[src/rtl/loader_pkg.sv]
// loader_pkg: shared types and sizing for the instruction RAM program loader.
package loader_pkg;
    typedef enum logic [2:0] {IDLE, LEN_HI, LEN_LO, DATA, CHECK, DONE, ERROR} state_e;
    localparam int BYTES_PER_WORD = 4;
    localparam int MAX_WORDS = 2 ** 10;
    function automatic logic [16:0] max_words(input int addr_w);
        return 17'(1) << addr_w;
    endfunction
endpackage

[src/rtl/mem_inst_loader_word_packer.sv]
// word_packer: big-endian byte-to-word shift register with a one-cycle full strobe.
module word_packer
    import loader_pkg::*;
(
    input  logic                         clock,
    input  logic                         reset_n,
    input  logic [7:0]                   byte_in,
    input  logic                         shift,
    input  logic                         clear,
    output logic [BYTES_PER_WORD*8-1:0]  word,
    output logic                         word_full
);
    localparam int WORD_W = BYTES_PER_WORD * 8;
    logic [WORD_W-1:0] word_q, word_d;
    logic [1:0]        cnt_q, cnt_d;
    logic              full_q, full_d;
    always_comb begin
        word_d = clear ? '0 : shift ? {word_q[WORD_W-9:0], byte_in} : word_q;
        cnt_d  = clear ? '0 : cnt_q + 2'(shift);
        full_d = !clear && shift && cnt_q == 2'(BYTES_PER_WORD - 1);
    end
    always_ff @(posedge clock or negedge reset_n) begin
        if (!reset_n) begin
            word_q <= '0;
            cnt_q  <= '0;
            full_q <= 1'b0;
        end else begin
            word_q <= word_d;
            cnt_q  <= cnt_d;
            full_q <= full_d;
        end
    end
    assign word      = word_q;
    assign word_full = full_q;
endmodule

[src/rtl/mem_inst_loader.sv]
// mem_inst_loader: framed byte stream to instruction RAM writer; holds the CPU until a verified load.
module mem_inst_loader
    import loader_pkg::*;
#(
    parameter int ADDR_W = 10,
    parameter int DATA_W = 32
) (
    input  logic              clock,
    input  logic              reset_n,
    input  logic              start,
    input  logic [7:0]        in_byte,
    input  logic              in_valid,
    output logic              in_ready,
    output logic [ADDR_W-1:0] mem_address,
    output logic [DATA_W-1:0] mem_data,
    output logic              mem_wren,
    output logic              cpu_hold,
    output logic              done,
    output logic              error
);
    state_e              state_q, state_d;
    logic [7:0]          len_hi_q, len_hi_d;
    logic [ADDR_W:0]     len_q, len_d;
    logic [ADDR_W+2:0]   cnt_q, cnt_d;
    logic [ADDR_W-1:0]   addr_q, addr_d;
    logic [7:0]          csum_q, csum_d;
    logic                in_ready_q, in_ready_d, cpu_hold_q, cpu_hold_d;
    logic                done_q, done_d, error_q, error_d;
    logic                accept, go, len_ok, last_byte, shift, word_full;
    logic [15:0]         n;
    logic [BYTES_PER_WORD*8-1:0] word;

    word_packer u_packer (
        .clock     (clock),
        .reset_n   (reset_n),
        .byte_in   (in_byte),
        .shift     (shift),
        .clear     (go),
        .word      (word),
        .word_full (word_full)
    );

    assign accept    = in_valid && in_ready_q;
    assign go        = start && state_q inside {IDLE, DONE, ERROR};
    assign n         = {len_hi_q, in_byte};
    assign len_ok    = n != 16'd0 && {1'b0, n} <= max_words(ADDR_W);
    assign last_byte = cnt_q == {len_q, 2'b00} - (ADDR_W + 3)'(1);

    always_comb begin
        state_d  = state_q;
        len_hi_d = len_hi_q;
        len_d    = len_q;
        cnt_d    = cnt_q;
        csum_d   = csum_q;
        shift    = 1'b0;
        // address advances in the cycle the word is presented, so it stays valid alongside mem_wren
        addr_d   = addr_q + ADDR_W'(word_full);
        if (go) begin
            state_d = LEN_HI;
            cnt_d   = '0;
            csum_d  = '0;
            addr_d  = '0;
        end else if (accept) begin
            case (state_q)
                LEN_HI: begin
                    len_hi_d = in_byte;
                    state_d  = LEN_LO;
                end
                LEN_LO: begin
                    len_d   = (ADDR_W + 1)'(n);
                    state_d = len_ok ? DATA : ERROR;
                end
                DATA: begin
                    shift   = 1'b1;
                    csum_d  = csum_q ^ in_byte;
                    cnt_d   = cnt_q + 1'b1;
                    state_d = last_byte ? CHECK : DATA;
                end
                CHECK:   state_d = in_byte == csum_q ? DONE : ERROR;
                default: state_d = state_q;
            endcase
        end
        in_ready_d = state_d inside {LEN_HI, LEN_LO, DATA, CHECK};
        cpu_hold_d = !(state_d inside {IDLE, DONE});
        done_d     = state_d == DONE;
        error_d    = state_d == ERROR;
    end

    always_ff @(posedge clock or negedge reset_n) begin
        if (!reset_n) begin
            state_q    <= IDLE;
            len_hi_q   <= '0;
            len_q      <= '0;
            cnt_q      <= '0;
            addr_q     <= '0;
            csum_q     <= '0;
            in_ready_q <= 1'b0;
            cpu_hold_q <= 1'b0;
            done_q     <= 1'b0;
            error_q    <= 1'b0;
        end else begin
            state_q    <= state_d;
            len_hi_q   <= len_hi_d;
            len_q      <= len_d;
            cnt_q      <= cnt_d;
            addr_q     <= addr_d;
            csum_q     <= csum_d;
            in_ready_q <= in_ready_d;
            cpu_hold_q <= cpu_hold_d;
            done_q     <= done_d;
            error_q    <= error_d;
        end
    end

    assign in_ready    = in_ready_q;
    assign cpu_hold    = cpu_hold_q;
    assign done        = done_q;
    assign error       = error_q;
    assign mem_address = addr_q;
    assign mem_data    = DATA_W'(word);
    assign mem_wren    = word_full;
endmodule
[config.mk]
export PLATFORM = asap7
export DESIGN_NAME = mem_inst_loader
export DESIGN_NICKNAME = d
export VERILOG_FILES = /design/src/rtl/loader_pkg.sv /design/src/rtl/mem_inst_loader_word_packer.sv /design/src/rtl/mem_inst_loader.sv
export SDC_FILE = /design/constraint.sdc
export NUM_CORES = 1
export LEC_CHECK = 0
export ABC_CLOCK_PERIOD_IN_PS = 640
export BUFFER_PORTS_ARGS = -buffer_cell BUFx2_ASAP7_75t_R
export CAP_MARGIN = 10
export CORE_MARGIN = 1
export CORE_UTILIZATION = 45
export CORNER = BC
export DETAILED_ROUTE_END_ITERATION = 16
export PLACE_DENSITY = 0.65
export SETUP_SLACK_MARGIN = 2.0
export SYNTH_ARGS = -nofsm -noshare
export SYNTH_HDL_FRONTEND = slang
export SYNTH_SLANG_ARGS = --single-unit
[constraint.sdc]
# times in ps, capacitances in fF
create_clock -name clock -period 640 [get_ports clock]
set_input_delay 32 -clock clock [delete_from_list [all_inputs] [get_ports clock]]
set_output_delay 32 -clock clock [all_outputs]
set_load 3 [all_outputs]
Yosys cells after proc, flatten, opt, wreduce, memory -nomap -nowiden --
Cells that the tools add are included.
Storage, ports and cells: register bits after elaboration 92
Operators by class: add/sub/neg operators 4, magnitude comparators 1, eq/ne operators 15, mux-type cells 19, bitwise gates (word level) 2, reductions and logical operators 19
Operators with widths (count):
- $mux W32 | 2
- $mux W13 | 3
- $mux W8 | 3
- $eq A3 B3 Y1 const B | 6
- $le A16 B11 Y1 const B | 1
- $reduce_bool A16 Y1 | 1
- $add A13 B1 Y13 const B | 1
- $eq A13 B13 Y1 | 1
- $sub A13 B1 Y13 const B | 1
- $eq A3 B2 Y1 const B | 4
- $mux W3 | 4
- $pmux W3 S4 | 1
- $add A10 B1 Y10 | 1
- $mux W10 | 1
- $eq A8 B8 Y1 | 1
- $reduce_bool A2 Y1 | 4
- $xor A8 B8 Y8 | 1
- $eq A3 B1 Y1 const B | 2
- $logic_not A3 Y1 | 2
- $reduce_and A3 Y1 | 2
- $logic_and A1 B1 Y1 | 5
- $mux W2 | 2
- $reduce_bool A4 Y1 | 1
- $mux W1 | 3
- 6 further kinds | 7

Depth between registers and ports, before layout --
Gate-level depths: netlist of the first run.
word-level depth 9, depth in mapped cells 11, gate-level depth less buffers 9

Hierarchy --
Synthesis of the first run repeated with hierarchy kept, for this count alone.
Second synthesis, totals: cell total of the unflattened synthesis 486, area total of the unflattened synthesis 72.200 µm²
By module, submodules not included:
- mem_inst_loader | instances 1, cells each 334, area each 48.333 µm²
- word_packer | instances 1, cells each 152, area each 23.867 µm²

Worst setup path before layout of the first run --
Ideal clock, no wire load.
path type reg-to-reg, start register cnt_q[5], end register in_ready_q (netlist: in_ready), setup time 15.1 ps, data arrival time 255.5 ps, data required time 624.9 ps, path slack 369.4 ps, stages on the path, launching flop included 10, cells stage by stage DFFASRHQNx1 XOR2x2 XNOR2x2 OR5x1 OR5x1 AOI211x1 AO211x2 NAND2x1 INVx2 XNOR2x1
On the way: cells in the longest elaborated chain, start to end 7
RTL lines:
- start: declaration | line mem_inst_loader.sv:24 | logic [ADDR_W+2:0] cnt_q, cnt_d;
- start signal: assignment | line mem_inst_loader.sv:105 | cnt_q <= cnt_d;
- $eq A13 B13 Y1 * | line mem_inst_loader.sv:47 | assign last_byte = cnt_q == {len_q, 2'b00} - (ADDR_W + 3)'(1);
- $mux W3 * | line mem_inst_loader.sv:77 | state_d = last_byte ? CHECK : DATA;
- $pmux W3 S4 * | line mem_inst_loader.sv:64 | case (state_q)
- $mux W3 * | line mem_inst_loader.sv:63 | end else if (accept) begin
- $mux W3 * | line mem_inst_loader.sv:58 | if (go) begin
- named net state_d[2] | line mem_inst_loader.sv:21 | state_e state_q, state_d;
- $eq A3 B1 Y1 (tied with other cells) | line mem_inst_loader.sv:83 | in_ready_d = state_d inside {LEN_HI, LEN_LO, DATA, CHECK};
- $reduce_bool A4 Y1 * | line mem_inst_loader.sv:83
- named net in_ready_d | line mem_inst_loader.sv:27 | logic in_ready_q, in_ready_d, cpu_hold_q, cpu_hold_d;
- end signal: assignment | line mem_inst_loader.sv:108 | in_ready_q <= in_ready_d;
- end: declaration | line mem_inst_loader.sv:27
Mark *: on every way through the listed nets, which the timed path passes. The rest lies on a longest branch. A chain may end at the register's enable or synchronous reset.

Final worst setup path of the first run --
start register state_q[0], end register cnt_q[9]
On the way: cells in the longest elaborated chain, start to end 5
RTL lines:
- start: declaration | line mem_inst_loader.sv:21
- start signal: assignment | line mem_inst_loader.sv:102 | state_q <= state_d;
- $eq A3 B3 Y1 / $logic_not A3 Y1 (equally long branches) | line mem_inst_loader.sv:44 | assign go = start && state_q inside {IDLE, DONE, ERROR};
- $reduce_bool A3 Y1 | line mem_inst_loader.sv:44
- $logic_and A1 B1 Y1 | line mem_inst_loader.sv:44
- $reduce_bool A2 Y1 (no line)
- $reduce_and A2 Y1 (no line)
Parallel ways exist; a longest one is shown, timed or not.

==> results list, run 1 <==
- For the worst-skew pair, the clock arrives at the later sink with an insertion delay of 48 ps.
* Post-Place Worst Slack: 304 ps
* Clock transition time at the flip-flop clock pins of the worst setup and hold paths: about 19 ps
* Gr usage total: 0.0763
- Area of the core: ~160 um^2
- Cells traversed along the worst timing path: OR5x1 > BUFx3 > OR5x1 > OR2x2 > OR3x1 > OR3x1 > XNOR2x2 > AND2x2
* Path length in cells of the critical path: 8
- Final ANT Viol Nets: 0
- Across all register-to-register paths, the minimum setup slack is slightly below 300 ps.
- Average routed wire per standard cell: roughly 1.8 um
- After detailed routing, the number of vias per cell comes to 6.50.
- The H-tree was split into 3 levels.
- After detailed routing, the number of remaining DRC violations is 0.
- The mapped netlist covers between 70 and 80 um^2.
* Cells on worst reg2reg path: 8
- Buffers inserted to repair hold after CTS numbered 0.
- Effective utilization at floorplan: 0.458
- The most used flip-flop cell after synthesis is DFFASRHQNx1_ASAP7_75t_R.
* Sequential cell area fraction in the yosys report: 0.487
- Antenna cells: 0
- Die Ht: about 15 um
- Biggest area consumer among synthesized cells: DFFASRHQNx1_ASAP7_75t_R
- Hold is met by 2.42 ps.
- Worst Setup Start Kind: flop
- After the last flow step, the layout net total stands at between 600 and 700.
- The via count of the first global-routing pass was 4407.
- The critical path ends at cnt_q[9].
* Total instance count after detailed placement: approximately 700
* Final number of max-transition violations: 0
- Clock root buffer: BUFx4_ASAP7_75t_R
* Achievable Freq: around 2900 MHz
* Router iterations before antenna repair: 4
- Minimum clock period after layout: 349 ps
- Setup slack on the critical path of the routed design comes to a little under 300 ps.
- Of all flip-flops after synthesis, the portion carrying an async set or reset was 1.00.
- The area growth from synthesis to layout is 14.4%.
* Deepest clock path buffer count: 2
* Total Power: 930 uW
- CTS tree: built
- The slowest stage of the critical path is the DFFASRHQNx1_ASAP7_75t_R cell.
- Of the cells placed in the final design, the portion with a size suffix greater than 1 is 0.243.
- Final Non-Filler Cells: slightly above 700
- Maximum clock skew at final layout: between 3 and 4 ps
* Number of I/O pins: about 60
- In this run the worst path has a maximum fanout of 49.
- Most common cell in the netlist: DFFASRHQNx1_ASAP7_75t_R
- The sequential cells in the finished layout cover a total of approximately 35 um^2.
- For this design the static power due to leakage is between 0.03 and 0.04 uW.
- Crit path largest cell delay: 66 ps
- The count of final hold-check violations came to 0.
* Crit. Startpoint: state_q[0]
- The multi-input combinational cells in the finished layout cover a total of just over 30 um^2.
* Run status: finished, final reports clean
- In this run the tightest slew margin relative to its limit is 0.297.
- On the critical path the largest part of the delay comes from simple AND/OR/NAND/NOR gates.
- Die W: about 15 um
* Count of different cell masters after synthesis: 33
- The tool flagged a number of max-cap violations equal to 0.
* Worst min-delay path category: in2async
- Overall via count from detail_route: around 4700
- The die covers about 210 um^2.
- Category of the critical setup timing path: reg2reg
- Fraction of post-synthesis cell area in the top cell type by area: 0.487
* Cells after synthesis: 495
- First-pass GRT wire length: between 2000 and 2500 um
- The number of setup buffers added after CTS is 0.
* CP arrival: 385 ps
* Worst IR Drop VDD: around 0.0026 V
- STA classifies the critical path endpoint as a flop.
- RePlAce Congestion: 0.555
- Required time of the critical path: about 680 ps
* PD cells: roughly 11000 nW/um^2
- Clock Sinks: between 90 and 100
* Site row count: 46
* #FFs+latches synth: 92
- Final routed wirelength across all metal layers: 1290 um
- Pin count of the biggest net entering global routing: 56
- In the finished design, the share of the clock period the worst path needs comes to 0.545.
- Total Neg Setup Slack: 0 ps
* Top post-synthesis cells by count: DFFASRHQNx1_ASAP7_75t_R (92), INVx1_ASAP7_75t_R (69), AND3x1_ASAP7_75t_R (42)
- The total overflow left after global routing is 0.
- Number of warning messages in the yosys log: 1
* Number of buffers added by the clock tree synthesis step: 9
* Slew at the pin closest to its max-slew limit: between 200 and 250 ps
- The count of buffers added on input and output ports is 58.
* Setup violators final: 0
- Number of buffer and inverter stages on the critical path: 1
- Sum of net half-perimeters after detailed placement: slightly below 900 um
* Top post-synthesis cells by area: DFFASRHQNx1_ASAP7_75t_R (49%), OAI21x1_ASAP7_75t_R (6.5%), XNOR2x2_ASAP7_75t_R (5.2%)
* Violation count after the first detailed-route iteration: around 200
* Post-cts resize count: 0
- Synth Area per Inst: 0.145 um^2
* FF-to-FF End: cnt_q[9]
* # fillers: 834
- Setup repair after global routing missed its margin: no
* Startpoint of the worst register-to-register path: state_q[0]
==> sequential cells by signal, indices dropped and copies added, names as in the netlist <==
register            count
u_packer.word          32
cnt_q                  13
len_q                  11
mem_address            10
csum_q                  8
len_hi_q                8
state_q                 3
u_packer.cnt_q          2
cpu_hold                1
done                    1
error                   1
in_ready                1
u_packer.word_full      1
==> where the power goes <==
part           total (uW)  internal (uW)  switching, uW
Clock                 134           61.2           73.1
Combinational         430            207            223
Sequential            365            286           79.8
==> worst reg2reg max path, stage by stage (launching register included) <==
cell and delay [ps]:
DFFASRHQNx1_ASAP7_75t_R 66, OR5x1_ASAP7_75t_R 39, BUFx3_ASAP7_75t_R 47, OR5x1_ASAP7_75t_R 72, OR2x2_ASAP7_75t_R 25, OR3x1_ASAP7_75t_R 27, OR3x1_ASAP7_75t_R 26, XNOR2x2_ASAP7_75t_R 22
AND2x2_ASAP7_75t_R 14
==> layout make-up <==
cell class                      count  area share
Inverter                           70      0.0375
Tap cell                           92      0.0327
Clock inverter                      2     0.00249
Sequential cell                    92       0.426
Clock buffer                       13      0.0187
Multi-Input combinational cell    301       0.380
Timing Repair Buffer               60      0.0537
Tie cell                           92      0.0491
==> layer usage <==
layer / vias up / track usage / routed length, um
M7: - / 0 / 0
M6: 0 / 0 / 0
M5: 0 / 0.0263 / 39
M4: 37 / 0.0193 / 104
M3: 220 / 0.153 / 643
M2: 2646 / 0.175 / 501
M1: 1789 / - / -
==> cells by family after synthesis <==
family / synth area share
compound gates: 0.146
buf+inv: 0.0774
simple gates: 0.226
xor+xnor: 0.0629
other cells: 0.000611
flops: 0.487
==> layout by cell type (no fill, tap or decap), types with 2 or more instances in the layout <==
cell / instances
OR4x1_ASAP7_75t_R: 8
BUFx3_ASAP7_75t_R: 2
NAND2x1_ASAP7_75t_R: 37
AO21x2_ASAP7_75t_R: 2
OR3x1_ASAP7_75t_R: 40
BUFx4_ASAP7_75t_R: 9
XNOR2x2_ASAP7_75t_R: 23
OR5x1_ASAP7_75t_R: 5
AND5x1_ASAP7_75t_R: 4
AOI21x1_ASAP7_75t_R: 5
INVx1_ASAP7_75t_R: 69
AND3x1_ASAP7_75t_R: 42
OA21x2_ASAP7_75t_R: 19
BUFx12_ASAP7_75t_R: 2
OR2x2_ASAP7_75t_R: 9
NOR2x1_ASAP7_75t_R: 9
OAI21x1_ASAP7_75t_R: 40
NAND3x1_ASAP7_75t_R: 2
AO21x1_ASAP7_75t_R: 25
TIEHIx1_ASAP7_75t_R: 92
INVx5_ASAP7_75t_R: 2
DFFASRHQNx1_ASAP7_75t_R: 92
OA211x2_ASAP7_75t_R: 3
AND2x2_ASAP7_75t_R: 15
NOR3x1_ASAP7_75t_R: 3
XOR2x2_ASAP7_75t_R: 4
BUFx2_ASAP7_75t_R: 60
==> how the worst min path moves through the flow <==
stage / endpoint / slack (ps) / cells after the start
global route: csum_q[1] / 2 / 1
CTS: csum_q[0] / 3 / 1
finish: csum_q[0] / 2 / 1
floorplan: cnt_q[0] / 15 / 0
global placement: u_packer.word[12] / 37 / 1
detailed placement: u_packer.word[10] / 38 / 1
==> per-stage QoR <==
stage	cell area (um^2)	util
after floorplan	75.6	-
after global placement	80.2	0.513
after detailed placement	80.2	0.513
after CTS	82.0	0.524
after global routing	82.0	0.524
final	82.0	0.524
(Power assumes the default switching activity.)
==> inputs of run 2 (changes only) <==
- ABC_CLOCK_PERIOD_IN_PS: 640 -> 285
- PLACE_DENSITY: 0.65 -> 0.67
- clock period: 640 -> 285 ps (I/O delays scaled with it)
==> results list, run 2 (synthesized netlist as in run 1, its figures left out) <==
- Clock Sinks: a little over 90
- Maximum level of the CTS H-tree: 3
* Cells traversed along the worst timing path: NAND3x1 > XNOR2x2 > OR5x1 > OR5x1 > AOI211x1 > AO211x2 > NAND2x1 > INVx2 > XNOR2x1
* Area of the core: between 150 and 200 um^2
- Leak Pwr: ~0.042 uW
- Setup repair after global routing left no endpoint under its margin.
- Antenna cells: 0
* Router iterations before antenna repair: 3
* Average routed wire per standard cell: roughly 1.8 um
- STA puts the critical path data arrival time at 310 ps.
- The worst path needs 273 ps of the cycle, external delays included.
- Max reg flops: 32
* RePlAce Congestion: 0.565
* Cell mode on critical path: OR5x1_ASAP7_75t_R
- Maximum clock skew at final layout: 4.56 ps
- After clock tree synthesis, the clock-pin slew on the worst setup and hold paths is a little over 20 ps.
- Detail-routed via count per cell: about 6.3
- The initialized floorplan defines 46 standard-cell rows.
- In the layout the commonest cells are DFFASRHQNx1_ASAP7_75t_R (92), TIEHIx1_ASAP7_75t_R (92), BUFx2_ASAP7_75t_R (87).
- For the worst setup path, the data required time is ~320 ps.
- Worst IR Drop VDD: between 0.006 and 0.007 V
- Area of the die: around 210 um^2
* Worst min-delay path category: in2reg
- Clock root buffer: BUFx4_ASAP7_75t_R
* Insertion delay to the later sink of the worst-skew pair: 51 ps
- Total Neg Setup Slack: 0 ps
* Deepest clock path buffer count: 2
* Achievable Freq: 3660 MHz
* Crit. Startpoint: len_q[1]
- Total congestion overflow after global routing: 0
* Number of hold violations in the final report: 0
- Kind of capture point of the worst setup path: flop
- Final ANT Viol Nets: 0
* Overall via count from detail_route: 4876
- The first global-routing pass estimated 2200 um of wire.
- The share of total power dissipated in the clock network is 0.142.
- For this design the total switching power over the nets is 871 uW.
- Final routed wirelength across all metal layers: about 1400 um
- Counting tap cells, the placed design contains a total of approximately 700 instances.
* Die W: 14.6 um
- For the pin with the worst max-slew slack, the measured transition is about 140 ps.
- MaxCap Viol Count: 0
- CTS tree: built
- Final period utilization: 0.959
- Slew HR: 0.576
* Effective utilization at floorplan: 0.458
* Via count of the first global-routing pass: 4512
* Number of buffers added by the clock tree synthesis step: 9
* Post-layout worst setup margin: 11.7 ps
* Run status: finished, final reports clean
* Final Non-Filler Cells: 769
- Gr usage total: 0.0807
* Top layer reached by signal wires: M5
- In this run the vertical extent of the chip is 14.6 um.
* Worst Setup Start Kind: flop
* Setup violators final: 0
- Buffers added on ports: between 50 and 60
- Dividing total power by cell area gives a power density of 25000 nW/um^2.
- Internal power comes to ~1300 uW.
- Power share of the sequential group: 0.375
- The largest individual stage delay along the critical path comes from the cell DFFASRHQNx1_ASAP7_75t_R.
* Violation count after the first detailed-route iteration: 69
- Net Sw Frac: 0.406
* Detailed-routing wirelength on M2: about 500 um
- The design draws about 2100 uW.
- Pin count of the biggest net entering global routing: about 50
- Sum of net half-perimeters after detailed placement: a little over 900 um
- Crit path largest cell delay: between 50 and 60 ps
- Of the total power, combinational logic draws 0.483.
* Category of the critical setup timing path: reg2reg
* Detailed-route DRC error count: 0
- Of the cells placed in the final design, the portion with a size suffix greater than 1 is 0.297.
- Number of buffer and inverter stages on the critical path: 1
* Startpoint of the worst register-to-register path: len_q[1]
- Area Overhead vs Synth: 19.8%
- Routed length on M4: about 130 um
* Final number of max-transition violations: 0
- At the end of the flow, the number of nets in the layout was 684.
* Maximum fanout encountered on the critical timing path: 5
- Largest delay share family, worst path: simple AND/OR/NAND/NOR gates
- In the detailed route, the total length drawn on M3 is between 600 and 700 um.
- Before CTS, the worst setup slack after placement is 10.4 ps.
- The startpoint identified for the worst hold timing path is in_byte[7].
- 59 I/O pins were placed.
run 2: cell types whose count changed in the layout (fill, tap and decap cells not counted):
cell and delta:
AND4x2_ASAP7_75t_R +1, BUFx6f_ASAP7_75t_R +3, INVx3_ASAP7_75t_R +1, BUFx2_ASAP7_75t_R +27, BUFx12_ASAP7_75t_R -1, INVx4_ASAP7_75t_R +1, AND4x1_ASAP7_75t_R -1, BUFx8_ASAP7_75t_R +1
BUFx3_ASAP7_75t_R +15
run 2: path summary, 6_finish.rpt:
check / slack, ps / cells past startpoint / endpoint
hold reg to reg: 36 / 1 / u_packer.word[9]
min in group asynchronous: 10 / 5 / u_packer.word[26]
setup / recovery: 12 / 9 / in_ready
hold / removal: 2 / 4 / csum_q[7]
setup reg to reg: 12 / 9 / in_ready
max in group asynchronous: 231 / 5 / cnt_q[7]
run 2: timing repair:
item                                    in CTS  in global routing
hold endpoints to repair                    87                  2
hold buffers                                27                  1
resized for setup                            0                  1
endpoints found under the setup margin       0                  3
setup buffers                                0                  4
run 2: power groups by stage:
stage	clock [uW]	sequential, uW	combinational, uW
2_1_floorplan	0	792	867
3_3_place_gp	0	815	1000
3_5_place_dp	0	818	1010
4_1_cts	308	806	1020
5_1_grt	322	817	1080
6_report	304	804	1040
run 2: cell type report:
cell class                 count  area [um^2]
clock buffer                  12         1.40
clock inverter                 4        0.365
fill                         830         70.5
inverter                      70         3.08
multi-input combinational    301         31.2
sequential                    92         34.9
tap                           92         2.68
tie                           92         4.02
timing repair buffer         106         8.19
run 2: metrics by stage:
stage,area (um^2),util,hold WS [ps]
2_1_floorplan,75.6,-,-2.65
3_3_place_gp,81.6,0.522,19.1
3_5_place_dp,81.6,0.522,19.0
4_1_cts,85.4,0.546,0.0769
5_1_grt,85.8,0.549,0.233
6_report,85.8,0.549,1.95
run 2: worst reg2reg max path, stage delays in order, from the launching register on:
cell and delay (ps):
DFFASRHQNx1_ASAP7_75t_R 56, NAND3x1_ASAP7_75t_R 23, XNOR2x2_ASAP7_75t_R 28, OR5x1_ASAP7_75t_R 32, OR5x1_ASAP7_75t_R 35, AOI211x1_ASAP7_75t_R 20, AO211x2_ASAP7_75t_R 26, NAND2x1_ASAP7_75t_R 14
INVx2_ASAP7_75t_R 11, XNOR2x1_ASAP7_75t_R 17
run 2: routing by layer:
metal,vias to the layer above,GRT usage
M1,1882,-
M2,2702,0.185
M3,257,0.162
M4,35,0.0198
M5,0,0.0271
M6,0,0
M7,-,0
==> inputs of run 3 (changes only) <==
- MAX_ROUTING_LAYER: not set -> M5
==> results list, run 3 (synthesized netlist as in run 1, its figures left out) <==
- The flow ran to the end, and the final reports show no timing, DRC or antenna violations.
* Effective utilization at floorplan: 0.458
* Endpoint, Worst Hold: csum_q[7]
- Across the run, the number of max-cap violations was 0.
* Number of buffer and inverter stages on the critical path: 1
- In the layout the commonest cells are DFFASRHQNx1_ASAP7_75t_R (92), TIEHIx1_ASAP7_75t_R (92), BUFx2_ASAP7_75t_R (86).
- Startpoint of the tightest hold check path: in_byte[7]
- STA classifies the critical path startpoint as a flop.
* Die Ht: ~15 um
* Area Overhead vs Synth: 19.4%
- The die covers 214 um^2.
- Router iterations before antenna repair: 4
- Maximum level of the CTS H-tree: 3
- Detailed-route DRC error count: 0
- For this block, the initial DRC count from the detailed router was 77.
- Required time of the critical path: 321 ps
- Routability-driven placement finished with a final weighted congestion of roughly 0.63.
* Largest delay share family, worst path: simple AND/OR/NAND/NOR gates
- The largest individual stage delay along the critical path comes from the cell DFFASRHQNx1_ASAP7_75t_R.
- The tree is rooted in a BUFx4_ASAP7_75t_R.
- Insertion delay to the later sink of the worst-skew pair: around 49 ps
- Share of layout cells above drive strength 1: 0.294
- The via count of the first global-routing pass came to approximately 4500.
* Setup repair after global routing missed its margin: yes
- PD cells: approximately 25000 nW/um^2
- Clock-pin slew was measured on the worst setup and hold paths at 21 ps.
- Pin placement for this block handled just under 60 I/O pins.
* Cell mode on critical path: OR5x1_ASAP7_75t_R
- Slack of the worst reg-to-reg path: around 7.4 ps
- Measured on the finished design, the core utilization comes to 0.547.
* Maximum clock skew at final layout: roughly 3.6 ps
* Worst IR Drop VDD: approximately 0.0056 V
* Detail-routed via count per cell: roughly 6.3
- The final layout contains routed wiring with a total length of 1360 um.
- The routed layout has between 4000 and 5000 vias.
* Area of the core: around 160 um^2
- Setup violations remaining at the end of the flow were counted as 0.
* Cells on worst reg2reg path: 9
- Once layout is complete, the cells apart from fillers number around 770.
* Category of the critical setup timing path: reg2reg
* First-pass GRT wire length: about 2200 um
* Final period utilization: 0.974
- Number of hold violations in the final report: 0
- For the pin with the worst max-slew slack, the measured transition is around 140 ps.
- The register with the most flip-flops in the layout has 32 of them.
- Buffers added on ports: 58
- Slew HR: 0.562
* Kind of capture point of the worst setup path: flop
- Deepest clock path buffer count: 2
- Average routed wire per standard cell: about 1.8 um
* Worst min-delay path category: in2reg
- The count of nets left with antenna violations once routing finished came out at 0.
- In this design, the stage delay of the slowest critical-path cell is around 53 ps.
- Final number of max-transition violations: 0
* Minimum clock period after layout: 278 ps
- The net count of the finished layout is 681.
* Pin count of the biggest net entering global routing: 49
- Based on the critical path, the design can be clocked at up to roughly 3600 MHz.
* CTS tree: built
- Startpoint of the worst register-to-register path: len_q[3]
- Total instance count after detailed placement: slightly above 700
- Walking the worst path, the cells encountered are XOR2x2 > XNOR2x2 > OR5x1 > OR5x1 > AOI211x1 > AO211x2 > NAND2x1 > INVx2 > XNOR2x1.
- Gr usage total: 0.104
- The clock drives between 90 and 100 sinks.
- The endpoint identified for the worst register-to-register timing path is in_ready.
* Cell count of the worst hold path: 4
- In this run the worst path has a maximum fanout of 4.
- CP arrival: 314 ps
- The floorplan has between 40 and 50 rows.
* Die W: roughly 15 um
- The number of antenna diodes in the final layout is 0.
* Leak Pwr: approximately 0.041 uW
- Total congestion overflow after global routing: 0
- The number of clock buffers added by TritonCTS is 9.
* Sum of net half-perimeters after detailed placement: 925 um
==> run 3: cell count changes in the layout (fill, tap and decap cells not counted) <==
cell,previous run,this run
BUFx3_ASAP7_75t_R,17,15
BUFx2_ASAP7_75t_R,87,86
==> run 3: power breakdown <==
| group | switching (uW) | internal, uW |
|---|---|---|
| registers | 163 | 641 |
| logic | 529 | 497 |
| clock network | 175 | 129 |
==> run 3: how the worst max path moves through the flow <==
stage | end | start | slack (ps) | depth (start not counted)
6_report | in_ready | len_q[3] | 7 | 9
4_1_cts | cpu_hold | len_q[2] | 6 | 8
3_3_place_gp | cpu_hold | len_q[2] | 16 | 8
3_5_place_dp | in_ready | len_q[3] | 10 | 9
2_1_floorplan | in_ready | cnt_q[5] | 14 | 9
5_1_grt | in_ready | len_q[3] | -2 | 9
==> run 3: tightest hold or removal path, stage by stage <==
cell	delay, ps
BUFx2_ASAP7_75t_R	10
BUFx2_ASAP7_75t_R	17
OAI21x1_ASAP7_75t_R	7
OA21x2_ASAP7_75t_R	16
==> run 3: area by class of cell <==
class / count / area (um^2)
Tap cell: 92 / 2.68
Multi-Input combinational cell: 301 / 31.2
Sequential cell: 92 / 34.9
Clock buffer: 12 / 1.40
Fill cell: 840 / 70.7
Timing Repair Buffer: 103 / 7.95
Clock inverter: 4 / 0.365
Tie cell: 92 / 4.02
Inverter: 70 / 3.08
==> run 3: per-layer routing <==
metal  routed length [um]  GRT usage
M7                      0          -
M6                      0          -
M5                     43     0.0286
M4                    120     0.0202
M3                    663      0.155
M2                    529      0.187
==> run 3: through the flow <==
stage | total power [uW] | hold slack [ps] | cell area, um^2 | TNS [ps] | setup WS (ps)
after global routing | 2210 | 0.446 | 85.5 | -1.88 | -1.88
after global placement | 1820 | 19.1 | 81.6 | 0 | 15.5
after detailed placement | 1830 | 19.1 | 81.6 | 0 | 10.1
final | 2130 | 2.65 | 85.5 | 0 | 7.38
after floorplan | 1660 | -2.65 | 75.6 | 0 | 14.4
after CTS | 2130 | 0.00257 | 85.3 | 0 | 6.31
==> run 3: repair_timing <==
| item | 4_1_cts | 5_1_grt |
|---|---|---|
| setup buffers | 0 | 2 |
| hold endpoints to repair | 87 | 3 |
| hold buffers | 26 | 1 |
| resized for setup | 0 | 1 |
| setup endpoints to repair | 0 | 3 |
